<file path="src/rtl/fetch_unit_pkg.sv">
// Shared definitions for the instruction-fetch stage: state encoding and PC arithmetic constants.
package fetch_unit_pkg;
   typedef enum logic {
      RUN  = 1'b0,
      HALT = 1'b1
   } fetch_state_e;

   localparam int PC_STEP    = 4;
   localparam int WORD_SHIFT = 2;
endpackage

</file>
<file path="src/rtl/fetch_unit_if.sv">
// Instruction-memory and fetch-to-decode bus for the fetch stage.
interface fetch_unit_if #(
   parameter int n = 64
);
   logic [n-1:0] imem_addr;
   logic [n-1:0] imem_data;
   logic [n-1:0] if_id_pc;
   logic [n-1:0] if_id_instr;
   logic         if_id_valid;
   logic         id_ready;

   modport master (
      output imem_addr,
      input  imem_data,
      output if_id_pc,
      output if_id_instr,
      output if_id_valid,
      input  id_ready
   );

   modport slave (
      input  imem_addr,
      output imem_data,
      input  if_id_pc,
      input  if_id_instr,
      input  if_id_valid,
      output id_ready
   );
endinterface

</file>
<file path="src/rtl/fetch_unit.sv">
// Instruction-fetch stage: owns the PC, drives the 1-cycle-latency instruction memory,
// pairs each returned word with its PC and hands it to decode with stall/redirect/halt.
//
// state | meaning
// RUN   | fetching; one word per cycle when decode is ready
// HALT  | halt word accepted by decode; idle until a branch redirect
module fetch_unit
   import fetch_unit_pkg::*;
#(
   parameter int           n          = 64,
   parameter logic [n-1:0] RESET_PC   = '0,
   parameter logic [n-1:0] HALT_INSTR = '0
) (
   input  logic          clk,
   input  logic          rst_n,
   input  logic          branch_taken,
   input  logic [n-1:0]  branch_target,
   fetch_unit_if.master  bus,
   output logic          halted,
   output logic [31:0]   fetch_count
);

   fetch_state_e state;
   logic [n-1:0] fetch_pc;
   logic [n-1:0] resp_pc;
   logic         resp_valid;

   logic [n-1:0] target_al;
   logic [n-1:0] sel_pc;
   logic         stall;
   logic         accept;

   assign target_al = branch_target & ~{{(n-2){1'b0}}, 2'b11};
   assign stall     = resp_valid && !bus.id_ready;

   assign bus.if_id_pc    = resp_pc;
   assign bus.if_id_instr = bus.imem_data;
   assign bus.if_id_valid = resp_valid && (state == RUN) && !branch_taken;
   assign accept          = bus.if_id_valid && bus.id_ready;
   assign halted          = (state == HALT);

   // On a stall the held word is re-read so imem_data keeps presenting it.
   always_comb begin
      sel_pc = fetch_pc;
      if (branch_taken)
         sel_pc = target_al;
      else if (state == RUN && stall)
         sel_pc = resp_pc;
   end

   assign bus.imem_addr = sel_pc >> WORD_SHIFT;

   always_ff @(posedge clk) begin
      if (!rst_n) begin
         state       <= RUN;
         fetch_pc    <= RESET_PC;
         resp_pc     <= '0;
         resp_valid  <= 1'b0;
         fetch_count <= '0;
      end else if (branch_taken) begin
         state      <= RUN;
         resp_pc    <= target_al;
         resp_valid <= 1'b1;
         fetch_pc   <= target_al + n'(PC_STEP);
      end else if (state == RUN && !stall) begin
         resp_pc    <= fetch_pc;
         resp_valid <= 1'b1;
         fetch_pc   <= fetch_pc + n'(PC_STEP);
         if (accept) begin
            fetch_count <= fetch_count + 32'd1;
            // The halt word itself is delivered and counted before stopping.
            if (bus.imem_data == HALT_INSTR) begin
               state      <= HALT;
               resp_valid <= 1'b0;
            end
         end
      end
   end

endmodule

</file>
<file path="src/flat_wrapper.sv">
// flat-port wrapper written by rule: the top's interface ports become plain ports
module fetch_unit_flat import fetch_unit_pkg::*;
#(
   parameter int           n          = 64,
   parameter logic [n-1:0] RESET_PC   = '0,
   parameter logic [n-1:0] HALT_INSTR = '0
)
  (clk, rst_n, branch_taken, branch_target, halted, fetch_count, bus_imem_addr, bus_imem_data, bus_if_id_pc, bus_if_id_instr, bus_if_id_valid, bus_id_ready);
  fetch_unit_if #(.n(n)) bus_i ();
  input  logic clk;
  input  logic rst_n;
  input  logic branch_taken;
  input  logic [n-1:0] branch_target;
  output logic halted;
  output logic [31:0] fetch_count;
  output wire logic [$bits(bus_i.imem_addr)-1:0] bus_imem_addr;
  input wire logic [$bits(bus_i.imem_data)-1:0] bus_imem_data;
  output wire logic [$bits(bus_i.if_id_pc)-1:0] bus_if_id_pc;
  output wire logic [$bits(bus_i.if_id_instr)-1:0] bus_if_id_instr;
  output wire logic [$bits(bus_i.if_id_valid)-1:0] bus_if_id_valid;
  input wire logic [$bits(bus_i.id_ready)-1:0] bus_id_ready;
  assign bus_imem_addr = bus_i.imem_addr;
  assign bus_i.imem_data = bus_imem_data;
  assign bus_if_id_pc = bus_i.if_id_pc;
  assign bus_if_id_instr = bus_i.if_id_instr;
  assign bus_if_id_valid = bus_i.if_id_valid;
  assign bus_i.id_ready = bus_id_ready;
  fetch_unit #(.n(n), .RESET_PC(RESET_PC), .HALT_INSTR(HALT_INSTR)) u_core (.clk(clk), .rst_n(rst_n), .branch_taken(branch_taken), .branch_target(branch_target), .bus(bus_i), .halted(halted), .fetch_count(fetch_count));
endmodule
</file>
<file path="config.mk">
export PLATFORM = ihp-sg13g2
export DESIGN_NAME = fetch_unit_flat
export DESIGN_NICKNAME = d
export VERILOG_FILES = /design/src/rtl/fetch_unit_pkg.sv /design/src/rtl/fetch_unit_if.sv /design/src/rtl/fetch_unit.sv /design/src/flat_wrapper.sv
export SDC_FILE = /design/constraint.sdc
export NUM_CORES = 1
export LEC_CHECK = 0
export BUFFER_PORTS_ARGS = -buffer_cell sg13g2_buf_2
export CORE_ASPECT_RATIO = 1.75
export CORE_MARGIN = 25
export CORE_UTILIZATION = 45
export CTS_BUF_LIST = sg13g2_buf_4
export CTS_CLUSTER_SIZE = 8
export DETAILED_ROUTE_END_ITERATION = 8
export PLACE_DENSITY = 0.7
export SETUP_SLACK_MARGIN = 0.5
export SYNTH_ARGS = -nofsm -noshare
export SYNTH_HDL_FRONTEND = slang
export SYNTH_SLANG_ARGS = --single-unit
</file>
<file path="constraint.sdc">
create_clock -name clk -period 2.58 [get_ports clk]
set_clock_uncertainty 0.05 [all_clocks]
set_input_delay 0.129 -clock clk [delete_from_list [all_inputs] [get_ports clk]]
set_output_delay 0.129 -clock clk [all_outputs]
set_load 0.01 [all_outputs]
</file>
<file path="ihp-sg13g2_excerpts/config.mk">
# From ihp-sg13g2/config.mk (excerpt)
# The design's config.mk overrides what is set with ?=.
export DONT_USE_CELLS += \
sg13g2_lgcp_1 \
sg13g2_sighold \
sg13g2_slgcp_1 \
sg13g2_dfrbp_2
export CORE_MARGIN ?= 17.5
export PLACE_DENSITY ?= 0.65
export MIN_ROUTING_LAYER    ?= Metal2
export MAX_ROUTING_LAYER    ?= Metal5
</file>
<file path="ihp-sg13g2_excerpts/tech.lef">
# From ihp-sg13g2/lef/sg13g2_tech.lef (excerpt)
LAYER Metal2
  TYPE ROUTING ;
  DIRECTION VERTICAL ;
  PITCH 0.48 ;
  WIDTH 0.20 ;
END Metal2
LAYER Metal3
  TYPE ROUTING ;
  DIRECTION HORIZONTAL ;
  PITCH 0.42 ;
  WIDTH 0.20 ;
END Metal3
LAYER Metal4
  TYPE ROUTING ;
  DIRECTION VERTICAL ;
  PITCH 0.48 ;
  WIDTH 0.20 ;
END Metal4
LAYER Metal5
  TYPE ROUTING ;
  DIRECTION HORIZONTAL ;
  PITCH 0.42 ;
  WIDTH 0.20 ;
END Metal5
# From ihp-sg13g2/lef/sg13g2_stdcell.lef (excerpt)
SITE CoreSite
  CLASS CORE ;
  SIZE 0.48 BY 3.78 ;
END CoreSite
</file>
<file path="ihp-sg13g2_excerpts/setRC.tcl">
# From ihp-sg13g2/setRC.tcl (excerpt)
# Resistance in kohm and capacitance in pF, per um of wire. Final timing uses extracted values instead.
set_layer_rc -layer Metal2 -resistance 2.53519E-03 -capacitance 1.69121E-04
set_layer_rc -layer Metal3 -resistance 1.54329E-03 -capacitance 1.82832E-04
set_layer_rc -layer Metal4 -resistance 6.31424E-04 -capacitance 1.66454E-04
set_layer_rc -layer Metal5 -resistance 6.84051E-04 -capacitance 8.57431E-05
set_wire_rc -signal -resistance 2.07259E-03 -capacitance 1.73072E-04
set_wire_rc -clock -resistance 2.48603E-03 -capacitance 1.44812E-04
</file>
<file path="ihp-sg13g2_excerpts/cells.lib">
/* Parts of the Liberty data used for synthesis and timing (excerpt, values as in the source).
   Cells: for some kinds of gate, the type with the most instances after synthesis of run 1. Some
   cells of the worst setup path after layout of run 1 are included. Delay tables are given for some
   arcs of that path, cut to the rows and columns near its slews and loads. Where several tables fit
   an arc's edges, the slowest sets its delay; tables that set no delay on this path are left out.
   Further tables are examples, with their first few index points only. Other cells, attributes and
   tables are omitted. */
/* ihp-sg13g2/lib/sg13g2_stdcell_typ_1p20V_25C.lib */
library (sg13g2_stdcell_typ_1p20V_25C) {
  delay_model : table_lookup;
  capacitive_load_unit (1,pf);
  leakage_power_unit : "1pW";
  time_unit : "1ns";
  voltage_unit : "1V";
  nom_temperature : 25;
  nom_voltage : 1.2;
  operating_conditions (sg13g2_stdcell_typ_1p20V_25C) {
    process : 1;
    temperature : 25;
    voltage : 1.2;
  }
  power_lut_template (POWER_7x7ds1) {
    variable_1 : input_transition_time;
    variable_2 : total_output_net_capacitance;
  }
  lu_table_template (TIMING_DELAY_7x7ds1) {
    variable_1 : input_net_transition;
    variable_2 : total_output_net_capacitance;
  }
  power_lut_template (passive_POWER_7x1ds1) {
    variable_1 : input_transition_time;
  }
  cell (sg13g2_buf_1) {
    area : 7.2576;
    cell_leakage_power : 110.317;
    pin (X) {
      direction : "output";
      function : "A";
    }
    pin (A) {
      direction : "input";
      capacitance : 0.00226339;
    }
  }
  cell (sg13g2_dfrbpq_1) {
    area : 48.9888;
    cell_leakage_power : 510.516;
    pin (Q) {
      direction : "output";
      function : "IQ";
      timing () {
        related_pin : "CLK";
        timing_sense : non_unate;
        timing_type : rising_edge;
        cell_rise (TIMING_DELAY_7x7ds1) {
          index_1 ("0.0186, 0.0966");
          index_2 ("0.0234, 0.039, 0.0648");
          values ( \
            "0.221556, 0.264872, 0.336742", \
            "0.259702, 0.303134, 0.374646" \
          );
        }
      }
    }
    pin (CLK) {
      direction : "input";
      capacitance : 0.00276968;
      internal_power () {
        rise_power (passive_POWER_7x1ds1) {
          index_1 ("0.0186, 0.0966, 0.174");
          values ( \
            "0.0110468, 0.0106605, 0.0106869" \
          );
        }
      }
    }
    pin (D) {
      direction : "input";
      capacitance : 0.00141962;
    }
    pin (RESET_B) {
      direction : "input";
      capacitance : 0.00508666;
    }
    ff (IQ,IQN) {
      clear : "RESET_B'";
      clocked_on : "CLK";
      next_state : "D";
    }
  }
  cell (sg13g2_mux2_1) {
    area : 18.144;
    cell_leakage_power : 246.339;
    pin (X) {
      direction : "output";
      function : "(!S*A0)+(S*A1)";
      internal_power () {
        related_pin : "S";
        rise_power (POWER_7x7ds1) {
          index_1 ("0.0186, 0.0966");
          index_2 ("0.001, 0.0234, 0.039");
          values ( \
            "0.00907677, 0.00945737, 0.00948487", \
            "0.00898543, 0.00934673, 0.00940513" \
          );
        }
      }
    }
    pin (A0) {
      direction : "input";
      capacitance : 0.00278055;
    }
    pin (A1) {
      direction : "input";
      capacitance : 0.00288461;
    }
    pin (S) {
      direction : "input";
      capacitance : 0.00505031;
    }
  }
  cell (sg13g2_nand4_1) {
    area : 10.8864;
    pin (Y) {
      direction : "output";
      function : "!(A*B*C*D)";
      timing () {
        related_pin : "C";
        timing_sense : negative_unate;
        timing_type : combinational;
        cell_fall (TIMING_DELAY_7x7ds1) {
          index_1 ("0.174, 0.3294, 0.6408");
          index_2 ("0.001, 0.0234");
          values ( \
            "0.122763, 0.31317", \
            "0.149237, 0.359991", \
            "0.184844, 0.43981" \
          );
        }
      }
    }
    pin (A) {
      direction : "input";
      capacitance : 0.00287103;
    }
    pin (B) {
      direction : "input";
      capacitance : 0.00301034;
    }
    pin (C) {
      direction : "input";
      capacitance : 0.00302907;
    }
    pin (D) {
      direction : "input";
      capacitance : 0.00299934;
    }
  }
  cell (sg13g2_nor4_2) {
    area : 21.7728;
    pin (Y) {
      direction : "output";
      function : "!(A+B+C+D)";
      timing () {
        related_pin : "B";
        timing_sense : negative_unate;
        timing_type : combinational;
        cell_rise (TIMING_DELAY_7x7ds1) {
          index_1 ("0.174, 0.3294");
          index_2 ("0.0468, 0.078, 0.1296");
          values ( \
            "0.429142, 0.614416, 0.91995", \
            "0.469407, 0.655678, 0.961455" \
          );
        }
      }
    }
    pin (A) {
      direction : "input";
      capacitance : 0.00575888;
    }
    pin (B) {
      direction : "input";
      capacitance : 0.00571716;
    }
    pin (C) {
      direction : "input";
      capacitance : 0.00567206;
    }
    pin (D) {
      direction : "input";
      capacitance : 0.00553397;
    }
  }
  cell (sg13g2_o21ai_1) {
    area : 9.072;
    cell_leakage_power : 126.64;
    pin (Y) {
      direction : "output";
      function : "!((A1+A2)*B1)";
      timing () {
        related_pin : "A2";
        timing_sense : negative_unate;
        timing_type : combinational;
        cell_rise (TIMING_DELAY_7x7ds1) {
          index_1 ("0.0186, 0.0966, 0.174");
          index_2 ("0.001, 0.0234, 0.039");
          values ( \
            "0.0584838, 0.216364, 0.323736", \
            "0.0878974, 0.251992, 0.359716", \
            "0.108542, 0.286795, 0.394957" \
          );
        }
      }
    }
    pin (A1) {
      direction : "input";
      capacitance : 0.00337155;
    }
    pin (A2) {
      direction : "input";
      capacitance : 0.0033406;
    }
    pin (B1) {
      direction : "input";
      capacitance : 0.00320963;
    }
  }
  cell (sg13g2_xor2_1) {
    area : 14.5152;
    pin (X) {
      direction : "output";
      function : "(A^B)";
      timing () {
        related_pin : "B";
        timing_sense : positive_unate;
        timing_type : combinational;
        when : "!A";
        cell_fall (TIMING_DELAY_7x7ds1) {
          index_1 ("0.0966, 0.174, 0.3294");
          index_2 ("0.001, 0.0234");
          values ( \
            "0.112178, 0.174534", \
            "0.133433, 0.197358", \
            "0.163567, 0.230612" \
          );
        }
      }
    }
    pin (A) {
      direction : "input";
      capacitance : 0.00574527;
    }
    pin (B) {
      direction : "input";
      capacitance : 0.00513561;
    }
  }
}
</file>
---- The excerpt's cells in the synthesized netlist of run 1 ----
cells by type
  cell                           number  area (sq um)
  buf_1                          170     1233.8
  dfrbpq_1                       158     7740.2
  mux2_1                         150     2721.6
  o21ai_1                        148     1342.7
  nand4_1                        43      468.1
  xor2_1                         41      595.1
  nor4_2                         4       87.1
  types not in the excerpt (26)  762     7041.6
  total                          1476    21230.2

---- Worst setup path after layout of run 1, arc by arc ----
Extracted parasitics: loads include the wires, and delays are computed at the effective capacitance, not at the whole load.
start of the path
  path kind ............................... reg-to-reg
  clock arrival at the launching flip-flop .. 0.4188 ns
arc by arc
  cell      timing arc  edges       wire delay to the input (ns)  input slew (ns)  output load (pF)  arc delay (ns)
  dfrbpq_1  CLK->Q      rise->rise  0.0000                        0.0425           0.0270            0.2429
  nand2_1   B->Y        rise->fall  0.0005                        0.1152           0.0072            0.0932
  o21ai_1   A2->Y       fall->rise  0.0001                        0.0652           0.0168            0.1897
  nand3_1   B->Y        rise->fall  0.0004                        0.1955           0.0276            0.2876
  nor4_2    B->Y        fall->rise  0.0003                        0.2523           0.0585            0.5171
  nand4_1   C->Y        rise->fall  0.0032                        0.5325           0.0073            0.2401
  xor2_1    B->X        fall->fall  0.0001                        0.1620           0.0041            0.1389
  o21ai_1   A2->Y       fall->rise  0.0000                        0.0681           0.0022            0.0855
at the end point
  arrival ................................. 2.2184 ns
  required time ........................... 2.8278 ns
  slack ................................... 0.6095 ns

==> summary.md, run 1 <==
| Metric | Value |
|---|---|
| Via-per-instance ratio | 5.95 |
| Layout Nets | 2,218 |
| Most common cell after layout, fill and taps aside | buf_2 |
| Total CTS buffers | 49 |
| Hold Path End | u_core.bus.if_id_pc[44]$_SDFFE_PN0P_ |
| Largest net degree at the start of global routing | 17 |
| Hold Vio Cnt, Final | 0 |
| Vias in the first global route | 12,200 |
| Crit path DAT | 2.22 ns |
| Crit path launch type | flip-flop |
| Slowest Stage Delay on Critical Path | 0.52 ns |
| Reg2Reg Depth | 7 |
| Final HPWL DP | 48,900 um |
| Failing checks | max-fanout violations |
| Total GRT Usage | 11.1% |
| Slew Viols, Final | 0 |
| RSZ-0062 raised after global routing | yes |
| First-pass GRT wire length | 90,200 um |
| Reg-to-reg endpoint | u_core.fetch_pc[63]$_SDFFE_PN0P_ |
| H-tree depth | 5 |
| Kind of critical path | flip-flop to flip-flop |
| DIE HEIGHT | 337 um |
| RePlAce Congestion | 0.641 |
| Setup Total Neg Slack | 0 ns |
| Worst VDD drop | 4.84 mV |
| Port bufs | 351 |
| Hold-critical path depth | 4 |
| DR vias | 12,400 |
| DR iter-0 viols | 948 |
| # diodes | 0 |
| Sequential share of the synthesized area | 36.5% |
| Synth Warn # | 1 |
| Drt drc | 0 |
| Total placed instance area | 25,300 um2 |
| Skew-Pair Late Insertion Delay | 0.42 ns |
| PD cells | 215 nW/um2 |
| Avg WL per Cell | 29.3 um |
| Max-Cap Viols | 0 |
| Total grt overflow | 0 |
| Die width | 214 um |
| CP Cell Sequence | nand2_1 -> o21ai_1 -> nand3_1 -> nor4_2 -> nand4_1 -> xor2_1 -> o21ai_1 |
| Ys flop type | dfrbpq_1 |
| Worst-Margin Slew | 0.626 ns |
| Clock root buffer | buf_4 |
| Mean post-synth cell area | 14.4 um2 |
| Final Setup Violations | 0 |
| Clock tree buffer depth | 3 |
| Final Non-Filler Cells | 2,086 |
| Antenna viol nets, final | 0 |
| Fin crit share | 76.4% |
| CP Capture Type | flip-flop |
| Most frequent cells in the layout | 375 x buf_2, 158 x dfrbpq_1, 158 x tiehi |
| Slew headroom | 75.0% |
| Synth Cell Area | 21,200 um2 |
| Rows | 75 |
| Minimum clock period | 1.97 ns |
| TritonCTS clock tree | built |
| Share of cells above drive strength 1 | 21.5% |
| Footprint of the multi-input gates | 11,800 um2 |
| Max-fanout violation count | 1 |
| Seq. cell area | 7740 um2 |
| Fill cells | 2,582 |
| Area Growth Syn to Fin | 28.8% |
| Drt total wl | 61,200 um |
| Core box area | 46,400 um2 |
| HP Class | input port to flip-flop |
| Clock slew at reported path FFs | 0.05 ns |
| Distinct cell type count after synthesis | 33 |
| I/O Pins | 358 |
| Die area | 72,300 um2 |
| Syn Inst Count | 1,476 |
| Design area | 27,300 um2 |
| Status | complete, but fails checks |
| CP max FO | 7 |
| First drt pass iteration count | 5 |
| Effective utilization at floorplan | 45.8% |
| CP max-delay cell | nor4_2 |
| Leak | 1340 nW |
| Hold Worst Slack | 0.0487 ns |
| Most frequent CP cell | o21ai_1 |
| # Taps | 0 |
| Inst Count DP | 1,957 |
| TritonCTS Sinks | 158 |
| R2R Setup Slk | 0.61 ns |
| Achievable Freq | 0.507 GHz |
| Final core utilization | 58.9% |
| Worst Path Required | 2.83 ns |
| Hold path startpoint | branch_target[44] |
| Initial antenna violation count | 0 |
| Synth Register Bits | 158 |
| FF-to-FF Start | u_core.fetch_pc[14]$_SDFFE_PN0P_ |
-- cells in the mapped netlist (all sizes together), types with 26 or more instances --
library cell	instances	share of area [%]
a21oi	88	3.8
and2	26	1.1
buf	194	7.2
dfrbpq	158	36
inv	32	0.82
mux2	150	13
nand2	107	3.7
nand2b	38	1.6
nand3	73	3.1
nand4	43	2.2
nor2	143	4.9
nor3	52	2.2
nor4	36	2.1
o21ai	148	6.3
xnor2	51	3.5
xor2	41	2.8
-- stage by stage --
step           power (mW)  setup WS, ns
2_1_floorplan        4.08         0.891
3_3_place_gp         4.46         0.294
3_5_place_dp         4.48         0.277
4_1_cts              5.88         0.516
5_1_grt              6.11         0.415
6_report             5.88         0.609
-- layout make-up --
type	count	share of cell area, %
inverter	32	0.644
multi-input combinational	1090	43.1
clock inverter	2	0.0398
sequential	158	28.3
tie	162	4.30
timing repair buffer	593	21.0
clock buffer	49	2.60
-- routing by layer --
layer | global-route usage (%) | wire [um] | vias to the layer above
Metal3 | 16.5 | 25900 | 431
Metal1 | - | - | 6232
Metal4 | 0.581 | 3420 | 0
Metal2 | 28.6 | 31900 | 5758
Metal5 | 0 | 0 | -
-- worst max-delay path, delay by kind of cell, from the launching register on --
kind                      cells  cell delay [ns]
and+or+nand+nor               4             1.14
xor gates and xnor gates      1             0.14
AOI/OAI and AO/OA             2             0.28
DFF                           1             0.24
-- cells by family after synthesis --
group	synth area share, %
other cells	0.0684
flops	36.5
mux	12.8
simple gates	24.9
xor+xnor	6.29
buf+inv	7.99
compound gates	11.5
-- sequential cells by signal, summed over array words and instances (netlist names) --
name / flops
u_core.bus.if_id_pc: 62
u_core.fetch_pc: 62
u_core.halted: 1
u_core.resp_valid: 1
u_core.fetch_count: 32
-- how the worst max path moves through the flow --
stage,depth (start not counted),slack [ns],endpoint,start
6_report,7,0.61,u_core.fetch_pc[63]$_SDFFE_PN0P_,u_core.fetch_pc[14]$_SDFFE_PN0P_
5_1_grt,10,0.42,u_core.fetch_pc[10]$_SDFFE_PN0P_,u_core.fetch_pc[2]$_SDFFE_PN0P_
4_1_cts,9,0.52,u_core.fetch_pc[54]$_SDFFE_PN0P_,u_core.fetch_pc[39]$_SDFFE_PN0P_
3_5_place_dp,12,0.28,u_core.fetch_pc[54]$_SDFFE_PN0P_,branch_taken
3_3_place_gp,13,0.29,u_core.fetch_pc[54]$_SDFFE_PN0P_,branch_taken
2_1_floorplan,12,0.89,u_core.fetch_pc[42]$_SDFFE_PN0P_,branch_taken
-- where the power goes --
group | total, mW | internal, mW | switching [mW]
Combinational | 0.980 | 0.469 | 0.511
Sequential | 3.53 | 3.45 | 0.0810
Clock | 1.36 | 0.697 | 0.665
Total | 5.88 | 4.62 | 1.26
-- repair_timing --
item | 4_1_cts | 5_1_grt
hold endpoints to repair | 109 | 0
endpoints found under the setup margin | 65 | 78
hold buffers | 64 | 0
setup buffers | 5 | 9
resized for setup | 7 | 14
pin swaps | 5 | 10
No activity file was read; power rests on OpenSTA's default activity.
==> run 2, diff against run 1 <==
- ABC_AREA: unset -> 1
- PLACE_DENSITY: 0.7 -> 0.75
- clock period: 2.58 -> 1.7 ns (I/O delays scaled with it)
==> summary.md, run 2 <==
| Metric | Value |
|---|---|
| Net Sw Frac | 22.5% (+1.1 points) |
| Most frequent CP cell | buf_1 |
| Avg WL per Cell | 28.0 um (-4.7%) |
| Mux contribution to synthesized area | 0% (-13 points) |
| Crit path launch type | flip-flop |
| First-pass GRT wire length | 92,700 um (+2.7%) |
| Most common cell after layout, fill and taps aside | buf_2 |
| Drt total wl | 69,700 um (+14%) |
| Vias in the first global route | 12,800 (+5.2%) |
| Hold-critical path depth | 5 (+1) |
| Total power | 9.36 mW (+59%) |
| Final core utilization | 80.4% (+21 points) |
| Most common cell in the netlist | o21ai_1 |
| P_int | 7.26 mW (+57%) |
| Simple-Gate Fraction of Synth Area | 23.7% (-1.2 points) |
| DIE HEIGHT | 315 um (-6.7%) |
| Core box area | 39,300 um2 (-15%) |
| Sequential share of the synthesized area | 42.9% (+6.5 points) |
| Total GRT Usage | 12.9% (+1.8 points) |
| Crit. Startpoint | u_core.fetch_pc[2]$_SDFFE_PN0P_ |
| Final WS setup | -1.11 ns (-1.72 ns) |
| CTS Hold Bufs | 57 (-11%) |
| Synth Warn # | 1 (unchanged) |
| Fin crit share | 166% (+89 points) |
| Switching power | 2.10 mW (+67%) |
| Compound-Gate Fraction of Synth Area | 20.8% (+9.3 points) |
| Fill cells | 1,499 (-42%) |
| Clock slew at reported path FFs | 0.04 ns (about the same) |
| Share of cells above drive strength 1 | 34.5% (+13 points) |
| Final HPWL DP | 46,000 um (-5.9%) |
| Total CTS buffers | 49 (unchanged) |
| Final Setup Violations | 81 (+81) |
| Main combinational cell family by area after synthesis | simple AND/OR/NAND/NOR gates |
| DR iter-0 viols | 1,254 (+32%) |
| # diodes | 0 (unchanged) |
| Synth Cell Area | 18,000 um2 (-15%) |
| Reg2Reg Depth | 25 (+18) |
| Layout Nets | 2,623 (+18%) |
| Via-per-instance ratio | 5.72 (-4.0%) |
| Effective utilization at floorplan | 45.9% (+0.11 points) |
| Hold path startpoint | branch_target[43] |
| Worst VDD drop | 7.79 mV (+61%) |
| RePlAce Congestion | 0.622 (-2.9%) |
| Slowest Stage Delay on Critical Path | 0.20 ns (-0.32 ns) |
| H-tree depth | 5 (unchanged) |
| Achievable Freq | 0.355 GHz (-30%) |
| Die area | 63,400 um2 (-12%) |
| Failing checks | negative hold slack, max-fanout violations, negative setup slack |
| FF-to-FF Start | u_core.fetch_pc[2]$_SDFFE_PN0P_ |
| PD cells | 296 nW/um2 (+38%) |
| Largest net degree at the start of global routing | 17 (unchanged) |
| Kind of critical path | flip-flop to flip-flop |
| Port bufs | 351 (unchanged) |
| Minimum clock period | 2.81 ns (+0.843 ns) |
| TritonCTS Sinks | 158 (unchanged) |
| Worst Path Required | 1.92 ns (-0.91 ns) |
| Rows | 69 (-8.0%) |
| HP Class | input port to flip-flop |
| CP Capture Type | flip-flop |
| Setup Total Neg Slack | -48.46 ns (-48.46 ns) |
| Synth top area share | 42.9% (+6.5 points) |
| Syn Inst Count | 1,406 (-4.7%) |
| Clock root buffer | buf_4 |
| First drt pass iteration count | 5 (unchanged) |
| Seq. cell area | 7750 um2 (about the same) |
| Slew headroom | 88.3% (+13 points) |
| Status | complete, but fails checks |
| DR vias | 14,300 (+15%) |
| I/O Pins | 358 (unchanged) |
| Antenna viol nets, final | 0 (unchanged) |
| RSZ-0062 raised after global routing | yes |
| Die width | 201 um (-6.0%) |
| Initial antenna violation count | 0 (unchanged) |
| Synth Register Bits | 158 (unchanged) |
| CP max-delay cell | dfrbpq_2 |
| Seq pwr share | 57.3% (-2.8 points) |
| Skew-Pair Late Insertion Delay | 0.42 ns (about the same) |
| Max-fanout violation count | 1 (unchanged) |
| Mean post-synth cell area | 12.8 um2 (-11%) |
| Ys flop type | dfrbpq_1 |
| Slew Viols, Final | 0 (unchanged) |
| Leak | 805 nW (-40%) |
| # Taps | 0 (unchanged) |
| Clock tree buffer depth | 3 (unchanged) |
| Leading area contributor after synthesis | dfrbpq_1 |
| Total grt overflow | 0 (unchanged) |
| Largest cells by area after synthesis | dfrbpq_1 43%, o21ai_1 14%, nor2_1 6.8%, a21oi_1 6.5%, nand2_1 6.2% |
| Post-synthesis xor/xnor area fraction | 0.966% (-5.3 points) |
| Max-Cap Viols | 0 (unchanged) |
| Commonest cells in the netlist | 274 x o21ai_1, 170 x nor2_1, 158 x dfrbpq_1 |
| CP max FO | 3 (-4) |
| Hold Worst Slack | -0.00830 ns (-0.0570 ns) |
| Drt drc | 0 (unchanged) |
| Area Growth Syn to Fin | 75.2% |
| Most frequent cells in the layout | 443 x buf_2, 408 x buf_1, 274 x o21ai_1 |
| Hold Vio Cnt, Final | 1 (+1) |
| Worst-Margin Slew | 0.293 ns (-0.333 ns) |
| Footprint of the multi-input gates | 9060 um2 (-23%) |
| Distinct cell type count after synthesis | 36 (+9.1%) |
| Combinational Power Share | 20.3% (+3.6 points) |
| Crit path DAT | 3.03 ns (+0.81 ns) |
| Clock network fraction of total power | 22.4% (-0.8 points) |
| TritonCTS clock tree | built |
==> run 2: cell count changes after synthesis, moves of 41 or more <==
cell,change
mux2_1,-150
nand3_1,-50
nand2_1,+49
a21oi_1,+42
xor2_1,-41
inv_1,+125
o21ai_1,+126
==> run 2: cell type report <==
| cell class | instances | share of cell area [%] |
|---|---|---|
| multi-input combinational | 936 | 28.7 |
| sequential | 158 | 24.5 |
| timing repair buffer | 1022 | 37.6 |
| tie | 162 | 3.72 |
| clock inverter | 4 | 0.0689 |
| clock buffer | 49 | 2.25 |
| inverter | 162 | 3.12 |
==> run 2: timing repair <==
action,in CTS,in global routing
setup buffers,140,69
endpoints found under the hold margin,24,4
setup endpoints to repair,207,217
gates resized for setup,218,240
pin swaps,79,102
==> run 2: path summary, 6_finish.rpt <==
kind,end,slack [ns]
max reg2reg,u_core.fetch_pc[39]$_SDFFE_PN0P_,-1.11
min,u_core.bus.if_id_pc[43]$_SDFFE_PN0P_,-0.008
min reg2reg,u_core.fetch_count[31]$_SDFFE_PN0P_,0.25
max,u_core.fetch_pc[39]$_SDFFE_PN0P_,-1.11
==> run 2: metal layers <==
layer | routed length [um] | global-route usage, % | vias up | share of wire [%]
Metal1 | - | - | 6720 | -
Metal2 | 36400 | 35.2 | 6584 | 52
Metal3 | 25800 | 17.3 | 946 | 37
Metal4 | 7460 | 1.23 | 6 | 11
Metal5 | 33 | 0 | - | 0.047
==> run 2: power by group through the flow <==
stage / combinational [mW] / clock, mW / sequential [mW]
3_3_place_gp: 1.34 / 0 / 5.40
4_1_cts: 1.67 / 2.05 / 5.36
3_5_place_dp: 1.36 / 0 / 5.41
6_report: 1.90 / 2.10 / 5.37
5_1_grt: 2.04 / 2.25 / 5.38
2_1_floorplan: 0.733 / 0 / 5.41
==> run 2: through the flow <==
| stage | setup slack, ns | std cells | instance area (um2) |
|---|---|---|---|
| 6_report | -1.11 | 2493 | 31600 |
| 5_1_grt | -1.28 | 2493 | 31600 |
| 2_1_floorplan | -0.525 | 1566 | 20200 |
| 3_5_place_dp | -0.861 | 2174 | 24900 |
| 3_3_place_gp | -0.754 | 2174 | 24900 |
| 4_1_cts | -0.706 | 2424 | 29300 |
==> run 2: cells by family after synthesis <==
logic type,count (synthesis)
AO/OA/AOI/OAI,411
XOR/XNOR,12
buffers and inverters,310
flip-flops,158
other,2
AND/OR/NAND/NOR,513
==> run 2: worst max-delay path: cells and delay by family, from the launching register on <==
kind	cells	cell delay, ns
simple gates	10	1.16
buf+inv	13	1.12
flops	1	0.20
compound gates	2	0.16
==> run 3, diff against run 2 <==
- TNS_END_PERCENT: unset -> 50
==> summary.md, run 3 (synthesis results as in run 2) <==
| Metric | Value |
|---|---|
| Metal4 routed WL | 8380 um (+12%) |
| Total CTS buffers | 49 (unchanged) |
| Clock root buffer | buf_4 |
| Crit path launch type | flip-flop |
| Fin crit share | 157% (-8.9 points) |
| Drt total wl | 68,900 um (-1.1%) |
| Slowest Stage Delay on Critical Path | 0.20 ns (about the same) |
| RePlAce Congestion | 0.605 (-2.7%) |
| CP max-delay cell | dfrbpq_2 |
| Skew-Pair Late Insertion Delay | 0.42 ns (about the same) |
| I/O Pins | 358 (unchanged) |
| Worst-Margin Slew | 0.291 ns (-0.00147 ns) |
| Hold Vio Cnt, Final | 0 (-1) |
| First drt pass iteration count | 5 (unchanged) |
| Setup Total Neg Slack | -47.08 ns (+1.38 ns) |
| Slew headroom | 88.4% (about the same) |
| Clock slew at reported path FFs | 0.04 ns (about the same) |
| Most common cell after layout, fill and taps aside | buf_1 |
| Wl on Metal2 | 35,300 um (-2.8%) |
| Final Setup Violations | 77 (-4.9%) |
| Antenna viol nets, final | 0 (unchanged) |
| Uppermost layer routed | Metal5 |
| Total grt overflow | 0 (unchanged) |
| Worst VDD drop | 4.70 mV (-40%) |
| Die width | 201 um (unchanged) |
| Final WS setup | -0.963 ns (+0.151 ns) |
| Die area | 63,400 um2 (unchanged) |
| Count of buffer and inverter cells on the critical path | 24 (+11) |
| PD cells | 302 nW/um2 (+1.8%) |
| Drt drc | 0 (unchanged) |
| First-pass GRT wire length | 94,300 um (+1.7%) |
| Kind of critical path | flip-flop to flip-flop |
| Effective utilization at floorplan | 45.9% (unchanged) |
| Max-fanout violation count | 1 (unchanged) |
| Share of cells above drive strength 1 | 30.1% (-4.4 points) |
| Max-Cap Viols | 0 (unchanged) |
| TritonCTS Sinks | 158 (unchanged) |
| DR iter-0 viols | 1,488 (+19%) |
| Slew Viols, Final | 0 (unchanged) |
| RSZ-0062 raised after global routing | yes |
| Rows | 69 (unchanged) |
| CP max FO | 2 (-1) |
| CTS Hold Bufs | 46 (-19%) |
| Total GRT Usage | 13.1% (+0.19 points) |
| Footprint of the multi-input gates | 8700 um2 (-3.9%) |
| Final core utilization | 77.9% (-2.4 points) |
| Final Non-Filler Cells | 2,509 (+0.64%) |
| CP Capture Type | flip-flop |
| Inst Count DP | 2,189 (+0.69%) |
| Achievable Freq | 0.375 GHz (+5.7%) |
| Largest net degree at the start of global routing | 17 (unchanged) |
| Port bufs | 351 (unchanged) |
| Via-per-instance ratio | 5.72 (about the same) |
| Avg WL per Cell | 27.5 um (-1.7%) |
| DIE HEIGHT | 315 um (unchanged) |
| DR vias | 14,400 (+0.73%) |
| # Taps | 0 (unchanged) |
| Status | complete, but fails checks |
| Crit path DAT | 2.89 ns (-0.14 ns) |
| Most frequent cells in the layout | 461 x buf_1, 421 x buf_2, 274 x o21ai_1 |
| Cell family with most CP delay | buffers and inverters |
| Worst Path Required | 1.93 ns (about the same) |
| Failing checks | max-fanout violations, negative setup slack |
| Minimum clock period | 2.66 ns (-0.151 ns) |
| Vias in the first global route | 13,100 (+2.2%) |
| TritonCTS clock tree | built |
| Clock tree buffer depth | 3 (unchanged) |
| Fill cells | 1,652 (+10%) |
| HP Class | input port to flip-flop |
| Leak | 820 nW (+1.8%) |
| H-tree depth | 5 (unchanged) |
| # diodes | 0 (unchanged) |
| Final HPWL DP | 46,300 um (+0.52%) |
| Initial antenna violation count | 0 (unchanged) |
| Seq. cell area | 7750 um2 (about the same) |
| Layout Nets | 2,639 (+0.61%) |
| Area Growth Syn to Fin | 69.9% |
| Metal3 routed WL | 25,100 um (-2.9%) |
| Most frequent CP cell | buf_1 |
| Core box area | 39,300 um2 (unchanged) |
==> run 3: cell types whose count changed in the layout (fill, tap and decap cells not counted), sizes merged <==
cell	delta
dlygate4sd3	-11
buf	+27
==> run 3: worst register-to-register path, delay by kind of cell, from the launching register on <==
family,cells,stage delay [ns]
buf+inv,24,1.67
xor+xnor,1,0.10
flops,1,0.20
simple gates,5,0.41
compound gates,1,0.10
==> run 3: metal layers <==
layer | track usage [%] | vias up
Metal5 | 0 | -
Metal4 | 1.67 | 17
Metal3 | 17.2 | 1061
Metal2 | 35.7 | 6534
Metal1 | - | 6748
==> run 3: timing repair <==
item                                    CTS  global route
endpoints found under the setup margin  192           216
setup buffers                           172            49
gates cloned                              0             0
endpoints found under the hold margin    21             1
pin swaps                               117           134
resized for setup                       205           173
==> run 3: area by class of cell <==
class / count / share of cell area [%]
Clock buffer: 49 / 2.32
Clock inverter: 4 / 0.0711
Inverter: 162 / 3.26
Multi-Input combinational cell: 936 / 28.4
Sequential cell: 158 / 25.3
Tie cell: 162 / 3.84
Timing Repair Buffer: 1038 / 36.8
==> run 3: through the flow <==
stage               worst slack (ns)  power [mW]  hold slack, ns  instance area (um2)
global placement              -0.764        6.74           0.238                24800
CTS                           -0.617        9.07       -0.000576                29200
detailed placement            -0.848        6.77           0.245                24800
global route                   -1.09        9.56        -0.00518                30600
finish                        -0.963        9.24          0.0224                30600
floorplan                     -0.525        6.11           0.187                19900
==> run 3: path summary, 6_finish.rpt <==
| check | slack, ns | cells past startpoint | to | start |
|---|---|---|---|---|
| max | -0.96 | 31 | u_core.fetch_pc[7]$_SDFFE_PN0P_ | u_core.fetch_pc[3]$_SDFFE_PN0P_ |
| min | 0.02 | 7 | u_core.fetch_count[0]$_SDFFE_PN0P_ | bus_id_ready |
| max reg2reg | -0.96 | 31 | u_core.fetch_pc[7]$_SDFFE_PN0P_ | u_core.fetch_pc[3]$_SDFFE_PN0P_ |
| min reg2reg | 0.26 | 2 | u_core.bus.if_id_pc[24]$_SDFFE_PN0P_ | u_core.bus.if_id_pc[24]$_SDFFE_PN0P_ |
==> run 3: where the power goes <==
part	switching, mW	total, mW	internal, mW
Sequential	0.106	5.36	5.25
Clock	1.04	2.10	1.06
Combinational	0.931	1.78	0.846
Total	2.08	9.24	7.16
